File: config.mk
export PLATFORM = asap7
export DESIGN_NAME = mv_ucode_seq_flat
export DESIGN_NICKNAME = d
export VERILOG_FILES = /design/src/rtl/mv_pkg.sv /design/src/rtl/mv_ucode_seq_if.sv /design/src/rtl/mv_ovr_cnt.sv /design/src/rtl/mv_ucode_seq.sv /design/src/flat_wrapper.sv
export SDC_FILE = /design/constraint.sdc
export NUM_CORES = 1
export LEC_CHECK = 0
export BUFFER_PORTS_ARGS = -buffer_cell BUFx2_ASAP7_75t_R
export CORE_MARGIN = 0.75
export CORE_UTILIZATION = 40
export CORNER = TC
export DETAILED_ROUTE_END_ITERATION = 10
export PLACE_DENSITY = 0.73
export SYNTH_ARGS = -nofsm -noshare
export SYNTH_HDL_FRONTEND = slang
export SYNTH_SLANG_ARGS = --single-unit
File: constraint.sdc
# times in ps, capacitances in fF
create_clock -name clk -period 290 [get_ports clk]
set_input_delay 43.5 -clock clk [delete_from_list [all_inputs] [get_ports clk]]
set_output_delay 43.5 -clock clk [all_outputs]
set_load 5 [all_outputs]
File: src/rtl/mv_pkg.sv
// Shared widths, counts and FSM state encoding for the reverb microcode sequencer.
package mv_pkg;

    localparam int MV_STEPS    = 128;
    localparam int MV_STEP_W   = 7;
    localparam int MV_PROG_W   = 6;
    localparam int MV_UADDR_W  = 13;
    localparam int MV_UDATA_W  = 16;
    localparam int MV_SPRAM_AW = MV_UADDR_W + 1;
    localparam int MV_OVR_W    = 8;

    typedef enum logic [1:0] {
        ST_IDLE,
        ST_RUN,
        ST_DRAIN,
        ST_LOAD
    } seq_state_e;

    typedef logic [MV_STEP_W-1:0] step_t;
    typedef logic [MV_PROG_W-1:0] prog_t;

    // SPRAM word address of one step: programs occupy 128-word pages in the lower half.
    function automatic logic [MV_SPRAM_AW-1:0] run_addr(prog_t p, step_t s);
        return {1'b0, p, s};
    endfunction

endpackage

File: src/rtl/mv_ucode_seq_if.sv
// Host microcode-load bus: the host (master) pushes address/data words while the
// sequencer (slave) holds ld_ready in its LOAD state.
interface mv_ucode_seq_if;
    import mv_pkg::*;

    logic                  ld_mode;
    logic [MV_UADDR_W-1:0] ld_addr;
    logic [MV_UDATA_W-1:0] ld_data;
    logic                  ld_valid;
    logic                  ld_ready;

    modport master (
        output ld_mode, ld_addr, ld_data, ld_valid,
        input  ld_ready
    );

    modport slave (
        input  ld_mode, ld_addr, ld_data, ld_valid,
        output ld_ready
    );

endinterface

File: src/rtl/mv_ovr_cnt.sv
// Saturating count of dropped sample strobes; clear wins over a simultaneous increment.
module mv_ovr_cnt
    import mv_pkg::*;
(
    input  logic                clk,
    input  logic                reset,
    input  logic                inc,
    input  logic                clr,
    output logic [MV_OVR_W-1:0] cnt
);

    always_ff @(posedge clk) begin
        if (reset) begin
            cnt <= '0;
        end else if (clr) begin
            cnt <= '0;
        end else if (inc && (cnt != '1)) begin
            cnt <= cnt + 1'b1;
        end
    end

endmodule

File: src/rtl/mv_ucode_seq.sv
// Microcode sequencer: walks 128 SPRAM words of the latched reverb program per sample
// strobe and arbitrates host load access. Optional overrun counter: MV_SEQ_OVRCNT_EN.
module mv_ucode_seq
    import mv_pkg::*;
(
    input  logic                   clk,
    input  logic                   reset,
    input  logic                   ena,
    input  logic [MV_PROG_W-1:0]   prog,
    input  logic                   ovr_clr,
    mv_ucode_seq_if.slave          ld,
    output logic [MV_SPRAM_AW-1:0] ucode_addr,
    output logic [MV_UDATA_W-1:0]  ucode_wdata,
    output logic                   ucode_we,
    output logic [MV_STEP_W-1:0]   step,
    output logic                   step_valid,
    output logic                   done,
    output logic                   busy,
    output logic                   overrun,
    output logic [MV_OVR_W-1:0]    ovr_cnt
);

    seq_state_e state_q, state_d;
    prog_t      rprog;
    step_t      iaddr;
    logic       last_issue;

    assign last_issue = (state_q == ST_RUN) && (iaddr == step_t'(MV_STEPS - 1));

    // NOTE: every signal gets its default before the case so no path leaves it
    // unassigned; a missing default here would infer a latch.
    always_comb begin
        state_d = state_q;
        unique case (state_q)
            ST_IDLE:  if (ena) state_d = ST_RUN;
                      else if (ld.ld_mode) state_d = ST_LOAD;
            ST_RUN:   if (last_issue) state_d = ST_DRAIN;
            ST_DRAIN: state_d = ST_IDLE;
            ST_LOAD:  if (!ld.ld_mode) state_d = ST_IDLE;
            default:  state_d = ST_IDLE;
        endcase
    end

    always_comb begin
        ucode_addr  = run_addr(rprog, '0);
        ucode_wdata = '0;
        ucode_we    = 1'b0;
        ld.ld_ready = 1'b0;
        unique case (state_q)
            ST_RUN: ucode_addr = run_addr(rprog, iaddr);
            ST_LOAD: begin
                ucode_addr  = {1'b0, ld.ld_addr};
                ucode_wdata = ld.ld_data;
                ucode_we    = ld.ld_valid;
                ld.ld_ready = 1'b1;
            end
            default: ;
        endcase
    end

    assign busy = (state_q != ST_IDLE);

    // NOTE: state registers use non-blocking assignment so every flop samples the
    // pre-edge values, independent of statement order.
    always_ff @(posedge clk) begin
        if (reset) begin
            state_q    <= ST_IDLE;
            rprog      <= '0;
            iaddr      <= '0;
            step       <= '0;
            step_valid <= 1'b0;
            done       <= 1'b0;
            overrun    <= 1'b0;
        end else begin
            state_q <= state_d;
            if ((state_q == ST_IDLE) && ena) begin
                rprog <= prog;
                iaddr <= '0;
            end else if (state_q == ST_RUN) begin
                iaddr <= iaddr + 1'b1;
            end
            // The SPRAM presents the word one cycle after its address is issued.
            step_valid <= (state_q == ST_RUN);
            if (state_q == ST_RUN) step <= iaddr;
            done    <= last_issue;
            overrun <= ena && (state_q != ST_IDLE);
        end
    end

`ifdef MV_SEQ_OVRCNT_EN
    mv_ovr_cnt u_ovr_cnt (
        .clk   (clk),
        .reset (reset),
        .inc   (overrun),
        .clr   (ovr_clr),
        .cnt   (ovr_cnt)
    );
`else
    logic unused_ovr_clr;
    assign unused_ovr_clr = ovr_clr;
    assign ovr_cnt        = '0;
`endif

endmodule

File: src/flat_wrapper.sv
// flat-port wrapper written by rule: the top's interface ports become plain ports
module mv_ucode_seq_flat import mv_pkg::*;
  (clk, reset, ena, prog, ovr_clr, ucode_addr, ucode_wdata, ucode_we, step, step_valid, done, busy, overrun, ovr_cnt, ld_ld_mode, ld_ld_addr, ld_ld_data, ld_ld_valid, ld_ld_ready);
  mv_ucode_seq_if ld_i ();
  input  logic clk;
  input  logic reset;
  input  logic ena;
  input  logic [MV_PROG_W-1:0] prog;
  input  logic ovr_clr;
  output logic [MV_SPRAM_AW-1:0] ucode_addr;
  output logic [MV_UDATA_W-1:0] ucode_wdata;
  output logic ucode_we;
  output logic [MV_STEP_W-1:0] step;
  output logic step_valid;
  output logic done;
  output logic busy;
  output logic overrun;
  output logic [MV_OVR_W-1:0] ovr_cnt;
  input wire logic [$bits(ld_i.ld_mode)-1:0] ld_ld_mode;
  input wire logic [$bits(ld_i.ld_addr)-1:0] ld_ld_addr;
  input wire logic [$bits(ld_i.ld_data)-1:0] ld_ld_data;
  input wire logic [$bits(ld_i.ld_valid)-1:0] ld_ld_valid;
  output wire logic [$bits(ld_i.ld_ready)-1:0] ld_ld_ready;
  assign ld_i.ld_mode = ld_ld_mode;
  assign ld_i.ld_addr = ld_ld_addr;
  assign ld_i.ld_data = ld_ld_data;
  assign ld_i.ld_valid = ld_ld_valid;
  assign ld_ld_ready = ld_i.ld_ready;
  mv_ucode_seq u_core (.clk(clk), .reset(reset), .ena(ena), .prog(prog), .ovr_clr(ovr_clr), .ld(ld_i), .ucode_addr(ucode_addr), .ucode_wdata(ucode_wdata), .ucode_we(ucode_we), .step(step), .step_valid(step_valid), .done(done), .busy(busy), .overrun(overrun), .ovr_cnt(ovr_cnt));
endmodule
[Word level (Yosys, flattened, before mapping)]
Index checks and enable logic that the tools add are counted.
Cells by class
  add/subtract/negate cells: 1
  equal/unequal tests: 7
  mux-type cells: 9
  reduce and logical (&&, ||, !) cells: 7
Operators by type and width (count)
  13-bit one-hot mux with 2 select lines: 1
  16-bit two-way mux: 1
  2-bit two-way mux: 4
  2-bit one-hot mux with 4 select lines: 1
  7-bit by 1-bit adder with 7-bit output, second input constant: 1
  7-bit equality test, second input constant: 1
  2-bit equality test, second input constant: 2
  1-bit logical AND: 3
  3-bit inequality test, second input constant: 1
  3-bit AND reduction: 1
  2-bit by 1-bit equality test with 1-bit output, second input constant: 1
  2-bit logical NOT: 1
  1-bit two-way mux: 2
  2-bit by 1-bit inequality test with 1-bit output, second input constant: 1
  2-bit inequality test, second input constant: 1
  2-bit nonzero test: 1
  2-bit OR reduction: 1
Storage, ports and cells
  register bits: 25
  output and inout port bits: 51

[Longest topological paths before layout]
Gate-level depths: netlist of run 1.
  depth in word-level cells: 4
  gate-level depth with buffers: 5
  gate-level depth less buffers: 4

[Worst setup path after synthesis of run 1]
OpenSTA, ideal clock, no wires.
  kind: register to output
  from: register u_core.state_q[0]
  to: output port ucode_addr[10]
  arrival: 211.6 ps
  path slack: 34.8 ps
  cell stages (with the launch flop): 6
  buffers on the path: 2
  path through: DFFHQNx1 BUFx2 NOR2x1 BUFx2 NOR2x1 AO21x1
Between the ends
  word-level cells in the longest chain between the ends: 2
  elaborated cells on any way between the ends: 3
RTL lines
  start, declared: RTL line mv_ucode_seq.sv:23  | seq_state_e state_q, state_d;
  start signal, assigned: RTL line mv_ucode_seq.sv:75  | state_q <= state_d;
  2-bit equality test / 2-bit by 1-bit equality test with 1-bit output (equally long branches): RTL line mv_ucode_seq.sv:49  | unique case (state_q)
  13-bit one-hot mux with 2 select lines *: RTL line mv_ucode_seq.sv:49
  end, declared: RTL line flat_wrapper.sv:10  | output logic [MV_SPRAM_AW-1:0] ucode_addr;
Every way passes the cells marked *; elsewhere a longest branch is shown, timed or not.

[Final worst setup path of run 1]
  from: register u_core.state_q[1]
  to: output port ucode_addr[2]
The elaborated chain is that of the path after synthesis.

==> flow_summary.json, run 1 <==
{
  "start_util": 0.4108,
  "grt_overflow": 0,
  "relSlewSlack": 0.7044,
  "rows": 26,
  "die_area_um2": 75.13,
  "place_inst": 306,
  "clock-sinks": 25,
  "ios": 92,
  "drc": 0,
  "num-fill-cells": 307,
  "hold_viol_final": 0,
  "synth.most_common_cell": "AND2x2",
  "drt-initial-drc-count": 21,
  "portBuffers": 81,
  "cts_buffers": 3,
  "drv_cap": 0,
  "setup_viol": 0,
  "clk_pin_slew_ps": 44,
  "routed-via-count": 1728,
  "vias_per_cell": 5.503,
  "yosys_warnings": 1,
  "r2r-start": "u_core.state_q[1]",
  "worstSetupEndpointType": "output pin",
  "root_buffer": "BUFx2",
  "rsz0062_at_grt": "yes",
  "hpwl_um": 338.8,
  "final_cells": 314,
  "die_y_um": 8.668,
  "fmax_ghz": 3.562,
  "core_um2": 50.04,
  "ant_nets": 0,
  "path_class": "reg2out",
  "syn_avg_cell_area_um2": 0.1148,
  "fin_crit_sh": 0.9680,
  "r2r_slack_ps": 37,
  "yosysSeqAreaShare": 0.3546,
  "p_per_area_nw_per_um2": 8771,
  "synth_seq_cells": 25,
  "gp_congestion": 0.4946,
  "worst_slack_ps": 9.285,
  "synth_top_cells_by_count": "AND2x2, DFFHQNx1, INVx1",
  "synth_top_area_share": 0.3546,
  "outcome": "finished, final reports clean",
  "crit_path_end": "ucode_addr[2]",
  "fin_nets": 304,
  "yosys-top-cells-area": "DFFHQNx1, AND2x2, OA211x2, AO21x1, BUFx2",
  "r2r.worst_path.cells": 6,
  "cp_data_arrival_time_ps": 237,
  "h-tree-depth": 1,
  "grt_max_degree": 31,
  "crit_fanout": 13,
  "layout-drive-gt1-share": 0.5802,
  "finClkSkew_ps": 4.983,
  "startpoint": "u_core.state_q[1]",
  "layout_min_cycle_time_ps": 280.7,
  "insertion_delay_ps": 51,
  "die_w_um": 8.668,
  "drtPass1Iterations": 2,
  "ctsLongestPathBuffers": 2,
  "syn_to_final_growth_pct": 38.58,
  "synth-main-ff-cell": "DFFHQNx1",
  "async_reset_ff_frac": 0,
  "place_ws_ps": 40.13,
  "wirelength_um": 428,
  "yosys.area.top_type": "DFFHQNx1",
  "cts_tree": "built",
  "syn-cell-area_um2": 20.56,
  "worst_r2r_endpoint": "u_core.iaddr[6]",
  "p_total_uw": 249.9,
  "grt_usage": 0.06977,
  "postSynthCellCount": 179,
  "routedWlPerCell_um": 1.363,
  "worst_setup_path_start_kind": "flip-flop",
  "holdCritPathClass": "in2reg",
  "grt_pass1_wl_um": 699,
  "p_leak_uw": 0.02886,
  "irDropWorstVdd_mv": 2.109,
  "antenna_cells": 0,
  "crit_required_ps": 247,
  "maxSlewViolCount": 0,
  "hold_ws_ps": 5.740,
  "grt_pass1_vias": 1640,
  "synth.distinct_cells": 22,
  "tightest_slew_ps": 94.58
}
layer usage:
metal	routed length, µm	global-route usage	vias to the layer above
M7	0	0	-
M6	0	0	0
M5	28	0.03580	0
M4	55	0.02596	42
M3	176	0.1238	126
M2	167	0.1565	835
M1	-	-	725
flip-flops by register name, indices dropped and copies added, names as in the netlist:
name               flops
u_core.iaddr           7
u_core.step            7
u_core.rprog           6
u_core.state_q         2
u_core.done            1
u_core.overrun         1
u_core.step_valid      1
critical path, cell delays in order, from the launching register on:
cell and delay, ps:
DFFHQNx1 66, BUFx6f 30, AND2x2 23, AO21x1 21, AND2x2 19, BUFx2 27
placed cells by master (no fill, tap or decap):
cell type,instances
BUFx6f,1
AO21x1,15
NOR2x1,9
BUFx3,15
OR4x2,2
OR2x2,1
OR5x1,2
XNOR2x2,1
OA211x2,15
OA21x2,2
AND2x2,35
BUFx4,1
XNOR2x1,1
NAND2x1,9
OAI21x1,2
BUFx2,74
INVx1,22
DFFHQNx1,25
AND3x1,6
BUFx10,2
INVx5,1
OR3x1,10
NAND2x2,1
NOR3x2,1
TIELOx1,9
through the flow:
step,cell area [µm²],util,setup TNS (ps)
final,28.49,0.5693,0
after global routing,28.49,0.5693,-17.95
after CTS,27.99,0.5594,0
after detailed placement,27.34,0.5463,0
after global placement,27.34,0.5463,0
after floorplan,20.91,-,0
kinds of logic after synthesis:
logic type / synth area share
compound gates: 0.1702
xor+xnor: 0.01631
buf+inv: 0.1149
flops: 0.3546
other cells: 0.002128
simple gates: 0.3418
power breakdown:
group          switching [µW]  leakage, µW  internal (µW)
Sequential               4.09      0.00558            110
Combinational            43.3       0.0228           36.3
Clock                    31.4     0.000512           25.2
Total                    78.7       0.0289            171
worst min-delay path by stage:
stage,cells past startpoint,start,slack [ps],end
3_3_place_gp,2,ena,68,u_core.overrun
2_1_floorplan,1,reset,40,u_core.state_q[1]
4_1_cts,2,ena,5,u_core.overrun
3_5_place_dp,2,ena,68,u_core.overrun
5_1_grt,2,ena,3,u_core.overrun
6_report,2,reset,6,u_core.step[0]
repair_timing:
item | CTS | global route
hold buffers | 0 | 0
setup buffers | 1 | 2
hold endpoints to repair | 0 | 0
setup endpoints to repair | 30 | 13
gates cloned | 0 | 1
gates resized for setup | 8 | 12
area by class of cell:
cell class	instances	area, µm²	area share
Clock buffer	4	0.4228	0.01484
Inverter	23	1.064	0.03736
Multi-Input combinational cell	112	10.86	0.3813
Sequential cell	25	7.290	0.2559
Tap cell	52	1.516	0.05322
Tie cell	9	0.3937	0.01382
Timing Repair Buffer	89	6.940	0.2436
Power figures use the tool's default switching activity.
==> run 2: changes to the inputs <==
- SYNTH_HIERARCHICAL: unset -> 1
- SYNTH_MINIMUM_KEEP_SIZE: unset -> 0
==> run 2 against run 1 <==
The flow now finishes with violations (negative setup slack). Non-clock buffer count up 9. Sequential share of layout area down 1.9 points. Wire length up 7.2%. Synthesized cell count up 1.1%. Via count up 4.5%. Global-route usage up 0.31 points. Combinational power up 86%. Critical path depth unchanged. Total power up 41%. Sequential power up 11%. Largest cell class unchanged. Highest routed layer unchanged.
==> flow_summary.json, run 2 <==
{
  "grt_overflow": 0,
  "start_util": 0.4100,
  "insertion_delay_ps": 51,
  "cp_data_arrival_time_ps": 250,
  "routedWlPerCell_um": 1.412,
  "layout-drive-gt1-share": 0.6007,
  "clock-sinks": 25,
  "worst_slack_ps": -3.381,
  "setup_viol": 20,
  "drv_cap": 0,
  "syn_avg_cell_area_um2": 0.1133,
  "hold_ws_ps": 5.196,
  "clk_pin_slew_ps": 46,
  "h-tree-depth": 1,
  "hold_viol_final": 0,
  "synth_top_area_share": 0.3554,
  "gp_congestion": 0.5140,
  "antenna_cells": 0,
  "drtPass1Iterations": 2,
  "r2r-start": "u_core/state_q[1]",
  "finClkSkew_ps": 4.641,
  "fin_nets": 315,
  "rsz0062_at_grt": "yes",
  "cp_cell_sequence": "BUFx6f > AND2x4 > AO21x1 > AND2x2 > BUFx6f",
  "tightest_slew_ps": 97.67,
  "rows": 26,
  "fmax_ghz": 3.409,
  "hp-start": "ena",
  "crit_required_ps": 247,
  "relSlewSlack": 0.6948,
  "wirelength_um": 459,
  "vias_per_cell": 5.557,
  "die_w_um": 8.661,
  "synth.distinct_cells": 24,
  "crit_fanout": 6,
  "grt_usage": 0.07284,
  "grt_max_degree": 18,
  "die_y_um": 8.661,
  "syn_to_final_growth_pct": 50.04,
  "grt_pass1_vias": 1681,
  "ios": 92,
  "final_common_cell": "BUFx2",
  "syn-cell-area_um2": 20.51,
  "cts_tree": "built",
  "maxSlewViolCount": 0,
  "root_buffer": "BUFx2",
  "worst_r2r_endpoint": "u_core/iaddr[3]",
  "synth_top_cells_by_count": "AND2x2, DFFHQNx1, INVx1",
  "p_leak_uw": 0.03395,
  "fin_setup_tns_ps": -30.78,
  "core_um2": 50.04,
  "worst_setup_path_start_kind": "flip-flop",
  "postSynthCellCount": 181,
  "yosysSeqAreaShare": 0.3554,
  "final_util": 0.6151,
  "drc": 0,
  "async_reset_ff_frac": 0,
  "crit_buf_inv": 2,
  "critPathMaxStageDelay_ps": 87,
  "synth_seq_cells": 25,
  "ctsLongestPathBuffers": 2,
  "cp_top_family": "flip-flops",
  "drt-initial-drc-count": 35,
  "reg_top3": "u_core/iaddr x7, u_core/step x7, u_core/rprog x6",
  "layout_min_cycle_time_ps": 293.4,
  "final_cell_mix": "BUFx2, AND2x2, DFFHQNx1",
  "synth.most_common_cell": "AND2x2",
  "yosys-top-cells-area": "DFFHQNx1, AND2x2, AO21x1, OA211x2, BUFx2",
  "outcome": "finished, violations left",
  "irDropWorstVdd_mv": 2.968,
  "cts_buffers": 3,
  "min_to": "u_core/overrun",
  "routed-via-count": 1806,
  "grt_pass1_wl_um": 719,
  "worstSetupEndpointType": "output pin",
  "holdPathStages": 2,
  "holdCritPathClass": "in2reg",
  "num-fill-cells": 294,
  "r2r_slack_ps": 26,
  "fin_crit_sh": 1.012,
  "cpMostUsedCell": "BUFx6f",
  "hpwl_um": 333.6,
  "die_area_um2": 75.01,
  "crit_slowest_cell": "DFFHQNx2",
  "r2r.worst_path.cells": 7,
  "violations": "negative setup slack",
  "path_class": "reg2out",
  "synth-main-ff-cell": "DFFHQNx1",
  "place_ws_ps": 40.34,
  "yosys.area.top_type": "DFFHQNx1",
  "ant_nets": 0,
  "p_per_area_nw_per_um2": 11430,
  "portBuffers": 81,
  "yosys_warnings": 33
}
run 2: cell types whose count changed after synthesis, sizes merged, moves of 2 or more:
cell,previous run,this run
AO21,15,20
OR3,10,5
OA211,15,12
AND3,6,8
NAND2,10,12
run 2: layout make-up:
class	instances	area [µm²]	share of cell area
clock buffer	4	0.6561	0.02132
inverter	23	1.094	0.03553
multi-input combinational	113	11.31	0.3676
sequential	25	7.305	0.2373
tap	52	1.516	0.04927
tie	9	0.3937	0.01279
timing repair buffer	98	8.413	0.2733
timing repair inverter	1	0.08748	0.002842
run 2: how the worst max path moves through the flow:
| stage | startpoint | end | slack [ps] | cells past startpoint |
|---|---|---|---|---|
| CTS | u_core/state_q[1] | ucode_addr[1] | -8 | 5 |
| detailed placement | u_core/state_q[1] | ucode_addr[8] | 40 | 5 |
| global route | u_core/state_q[1] | ucode_addr[8] | -15 | 5 |
| global placement | u_core/state_q[1] | ucode_addr[11] | 41 | 5 |
| finish | u_core/state_q[1] | ucode_addr[1] | -3 | 5 |
| floorplan | u_core/state_q[1] | ucode_addr[10] | 51 | 5 |
run 2: repair_timing:
item | CTS | global route
pin swaps | 1 | 0
hold buffers | 1 | 0
hold endpoints to repair | 1 | 0
setup endpoints to repair | 30 | 32
gates cloned | 3 | 1
setup buffers | 0 | 7
gates resized for setup | 39 | 18
run 2: metal layers:
layer  part of all wire  routed length [µm]  track usage  vias to the layer above
M1                    -                   -            -                      749
M2                 0.39                 177       0.1586                      887
M3                 0.44                 202       0.1289                      116
M4                0.089                  41      0.02343                       54
M5                0.081                  37      0.04754                        0
M6                    0                   0            0                        0
M7                    0                   0            0                        -
run 2: where the power goes:
part | total [µW] | switching, µW | internal (µW)
sequential | 126 | 7.99 | 118
clock | 77.7 | 32.9 | 44.9
combinational | 148 | 77.3 | 70.9
run 2: per-stage QoR:
stage	instance area, µm²	power [µW]	instances
floorplan	20.86	227.0	189
global placement	27.37	255.9	309
detailed placement	27.37	256.3	309
CTS	29.48	341.8	317
global route	30.78	362.7	325
finish	30.78	351.9	325
run 2: cells by family (layout without fill, tap and decap cells):
group                     after synthesis  after routing  share of synthesized area
other                                   1              9                   0.002132
DFF                                    25             25                     0.3554
AOI/OAI and AO/OA                      36             36                     0.1763
xor gates and xnor gates                2              2                    0.01635
and+or+nand+nor                        75             75                     0.3305
buffers and inverters                  42            126                     0.1194
==> run 3: changes to the inputs <==
- ABC_AREA: unset -> 1
- PLACE_DENSITY: 0.73 -> 0.69
==> run 3 against run 2 <==
The flow now finishes without violations. Sequential share of layout area is 0.17 points lower. Combinational power shrank 4%. First-iteration DRC count fell by 5.7%. Area after synthesis grew 7.8%. Critical endpoint is now ucode_wdata[10].
==> flow_summary.json, run 3 <==
{
  "outcome": "finished, final reports clean",
  "synth-xor-area-share": 0,
  "grt_overflow": 0,
  "worstSetupEndpointType": "output pin",
  "num-fill-cells": 303,
  "postSynthCellCount": 187,
  "async_reset_ff_frac": 0,
  "fmax_ghz": 3.468,
  "synth_fa_ha_area_frac": 0,
  "cp_cell_sequence": "NOR2x2 > BUFx4f > AND2x2 > BUFx2",
  "die_w_um": 8.936,
  "irDropWorstVdd_mv": 3.355,
  "synth_top_cells_by_count": "DFFHQNx1, INVx1, NOR2x1",
  "synth_comb_area_leader": "simple AND/OR/NAND/NOR gates",
  "grt_pass1_vias": 1641,
  "portBuffers": 81,
  "layout_min_cycle_time_ps": 288.4,
  "antenna_cells": 0,
  "rows": 27,
  "finClkSkew_ps": 5.918,
  "hp-start": "prog[5]",
  "reg_top3": "u_core/iaddr x7, u_core/step x7, u_core/rprog x6",
  "synth_top_area_share": 0.3296,
  "crit_buf_inv": 2,
  "relSlewSlack": 0.7813,
  "synth.most_common_cell": "DFFHQNx1",
  "synth-main-ff-cell": "DFFHQNx1",
  "r2r-start": "u_core/state_q[0]",
  "ant_nets": 0,
  "hpwl_um": 354.8,
  "grt_pass1_wl_um": 685,
  "syn-cell-area_um2": 22.12,
  "fin_crit_sh": 0.9943,
  "wirelength_um": 458,
  "final_common_cell": "BUFx2",
  "ios": 92,
  "gp_congestion": 0.5039,
  "wl_m2_um": 173,
  "drtPass1Iterations": 2,
  "die_area_um2": 79.85,
  "routed-via-count": 1776,
  "die_y_um": 8.936,
  "setup_viol": 0,
  "syn_avg_cell_area_um2": 0.1183,
  "cp_data_arrival_time_ps": 245,
  "cts_tree": "built",
  "rsz0062_at_grt": "yes",
  "ctsLongestPathBuffers": 2,
  "worst_slack_ps": 1.648,
  "crit_required_ps": 247,
  "holdCritPathClass": "in2reg",
  "core_um2": 53.93,
  "clock-sinks": 25,
  "drv_cap": 0,
  "hold_ws_ps": 7.026,
  "dpl_cell_area_um2": 28.74,
  "synth.distinct_cells": 27,
  "grt_max_degree": 28,
  "final_util": 0.5737,
  "routedWlPerCell_um": 1.380,
  "clk_pin_slew_ps": 45,
  "dr_wl_m3_um": 193,
  "layout-drive-gt1-share": 0.5360,
  "startpoint": "u_core/state_q[1]",
  "drc": 0,
  "start_util": 0.4101,
  "crit_fanout": 13,
  "place_inst": 318,
  "grt_usage": 0.06621,
  "synth_seq_cells": 25,
  "m4_length_um": 57,
  "p_leak_uw": 0.03094,
  "fin_nets": 320,
  "vias_per_cell": 5.349,
  "final_cell_mix": "BUFx2, BUFx3, DFFHQNx1",
  "drt-initial-drc-count": 33,
  "path_class": "reg2out",
  "insertion_delay_ps": 52,
  "root_buffer": "BUFx2",
  "synthSimpleGateAreaFrac": 0.3006,
  "cts_buffers": 3,
  "design_area_um2": 30.94,
  "hold_viol_final": 0,
  "maxSlewViolCount": 0,
  "synth_compound_area_frac": 0.2334,
  "tightest_slew_ps": 69.98,
  "place_ws_ps": 46.52,
  "critPathMaxStageDelay_ps": 79,
  "final_cells": 332,
  "yosys-top-cells-area": "DFFHQNx1, NOR2x1, AND2x2, AO21x1, AOI21x1",
  "hold_buffers": 0,
  "syn_to_final_growth_pct": 39.88,
  "crit_slowest_cell": "DFFHQNx1",
  "yosys_warnings": 33,
  "p_per_area_nw_per_um2": 11030,
  "yosysSeqAreaShare": 0.3296,
  "cp_top_family": "flip-flops",
  "worst_setup_path_start_kind": "flip-flop",
  "h-tree-depth": 1,
  "yosys.area.top_type": "DFFHQNx1"
}
## run 3: cell count changes in the layout (fill, tap and decap cells not counted), sizes merged, moves of 3 or more
cell / before / now
AND2: 36 / 19
AND3: 8 / 11
AOI21: 0 / 13
NAND2: 12 / 9
NOR2: 8 / 23
OA21: 2 / 12
OA211: 12 / 0
OAI21: 1 / 5
OR3: 5 / 0
OR4: 3 / 0
## run 3: where the power goes
| part | total, µW | switching (µW) | internal (µW) |
|---|---|---|---|
| sequential | 121 | 7.34 | 113 |
| clock | 78.6 | 33.7 | 44.9 |
| combinational | 142 | 80.9 | 61.1 |
## run 3: through the flow
step / power (µW) / setup TNS, ps
6_report: 341.1 / 0
5_1_grt: 351.0 / -135.5
4_1_cts: 330.4 / -2.668
3_5_place_dp: 250.7 / 0
3_3_place_gp: 250.1 / 0
2_1_floorplan: 228.1 / 0
## run 3: final cells by class
cell class              count  area, µm²  share of cell area
flip-flops and latches     25      7.290              0.2356
clock buffers               4     0.6561             0.02121
repair buffers             98      7.771              0.2512
multi-input cells         117      12.06              0.3897
inverters                  25      1.196             0.03864
tie cells                   9     0.3937             0.01272
well taps                  54      1.575             0.05090
## run 3: final timing paths
| check | slack (ps) | cells past startpoint | endpoint |
|---|---|---|---|
| max | 2 | 4 | ucode_wdata[10] |
| min | 7 | 2 | u_core/rprog[5] |
| max reg2reg | 43 | 7 | u_core/iaddr[1] |
| min reg2reg | 58 | 1 | u_core/iaddr[3] |
## run 3: cells by family (layout without fill, tap and decap cells)
kind of cell    after synthesis  after routing
compound gates               50             50
flops                        25             25
other cells                   1              9
buf+inv                      44            127
simple gates                 67             67
## run 3: metal layers
metal / share of wire / global-route usage / vias up
M5: 0.072 / 0.03359 / 0
M2: 0.38 / 0.1453 / 860
M3: 0.42 / 0.1228 / 122
M4: 0.12 / 0.02365 / 40
M7: 0 / 0 / -
M6: 0 / 0 / 0
M1: - / - / 754
## run 3: repair_timing
action                     4_1_cts  5_1_grt
setup buffers                    3        4
gates cloned                     0        3
gates resized for setup          6       25
pin swaps                        0        4
setup endpoints to repair       30       30
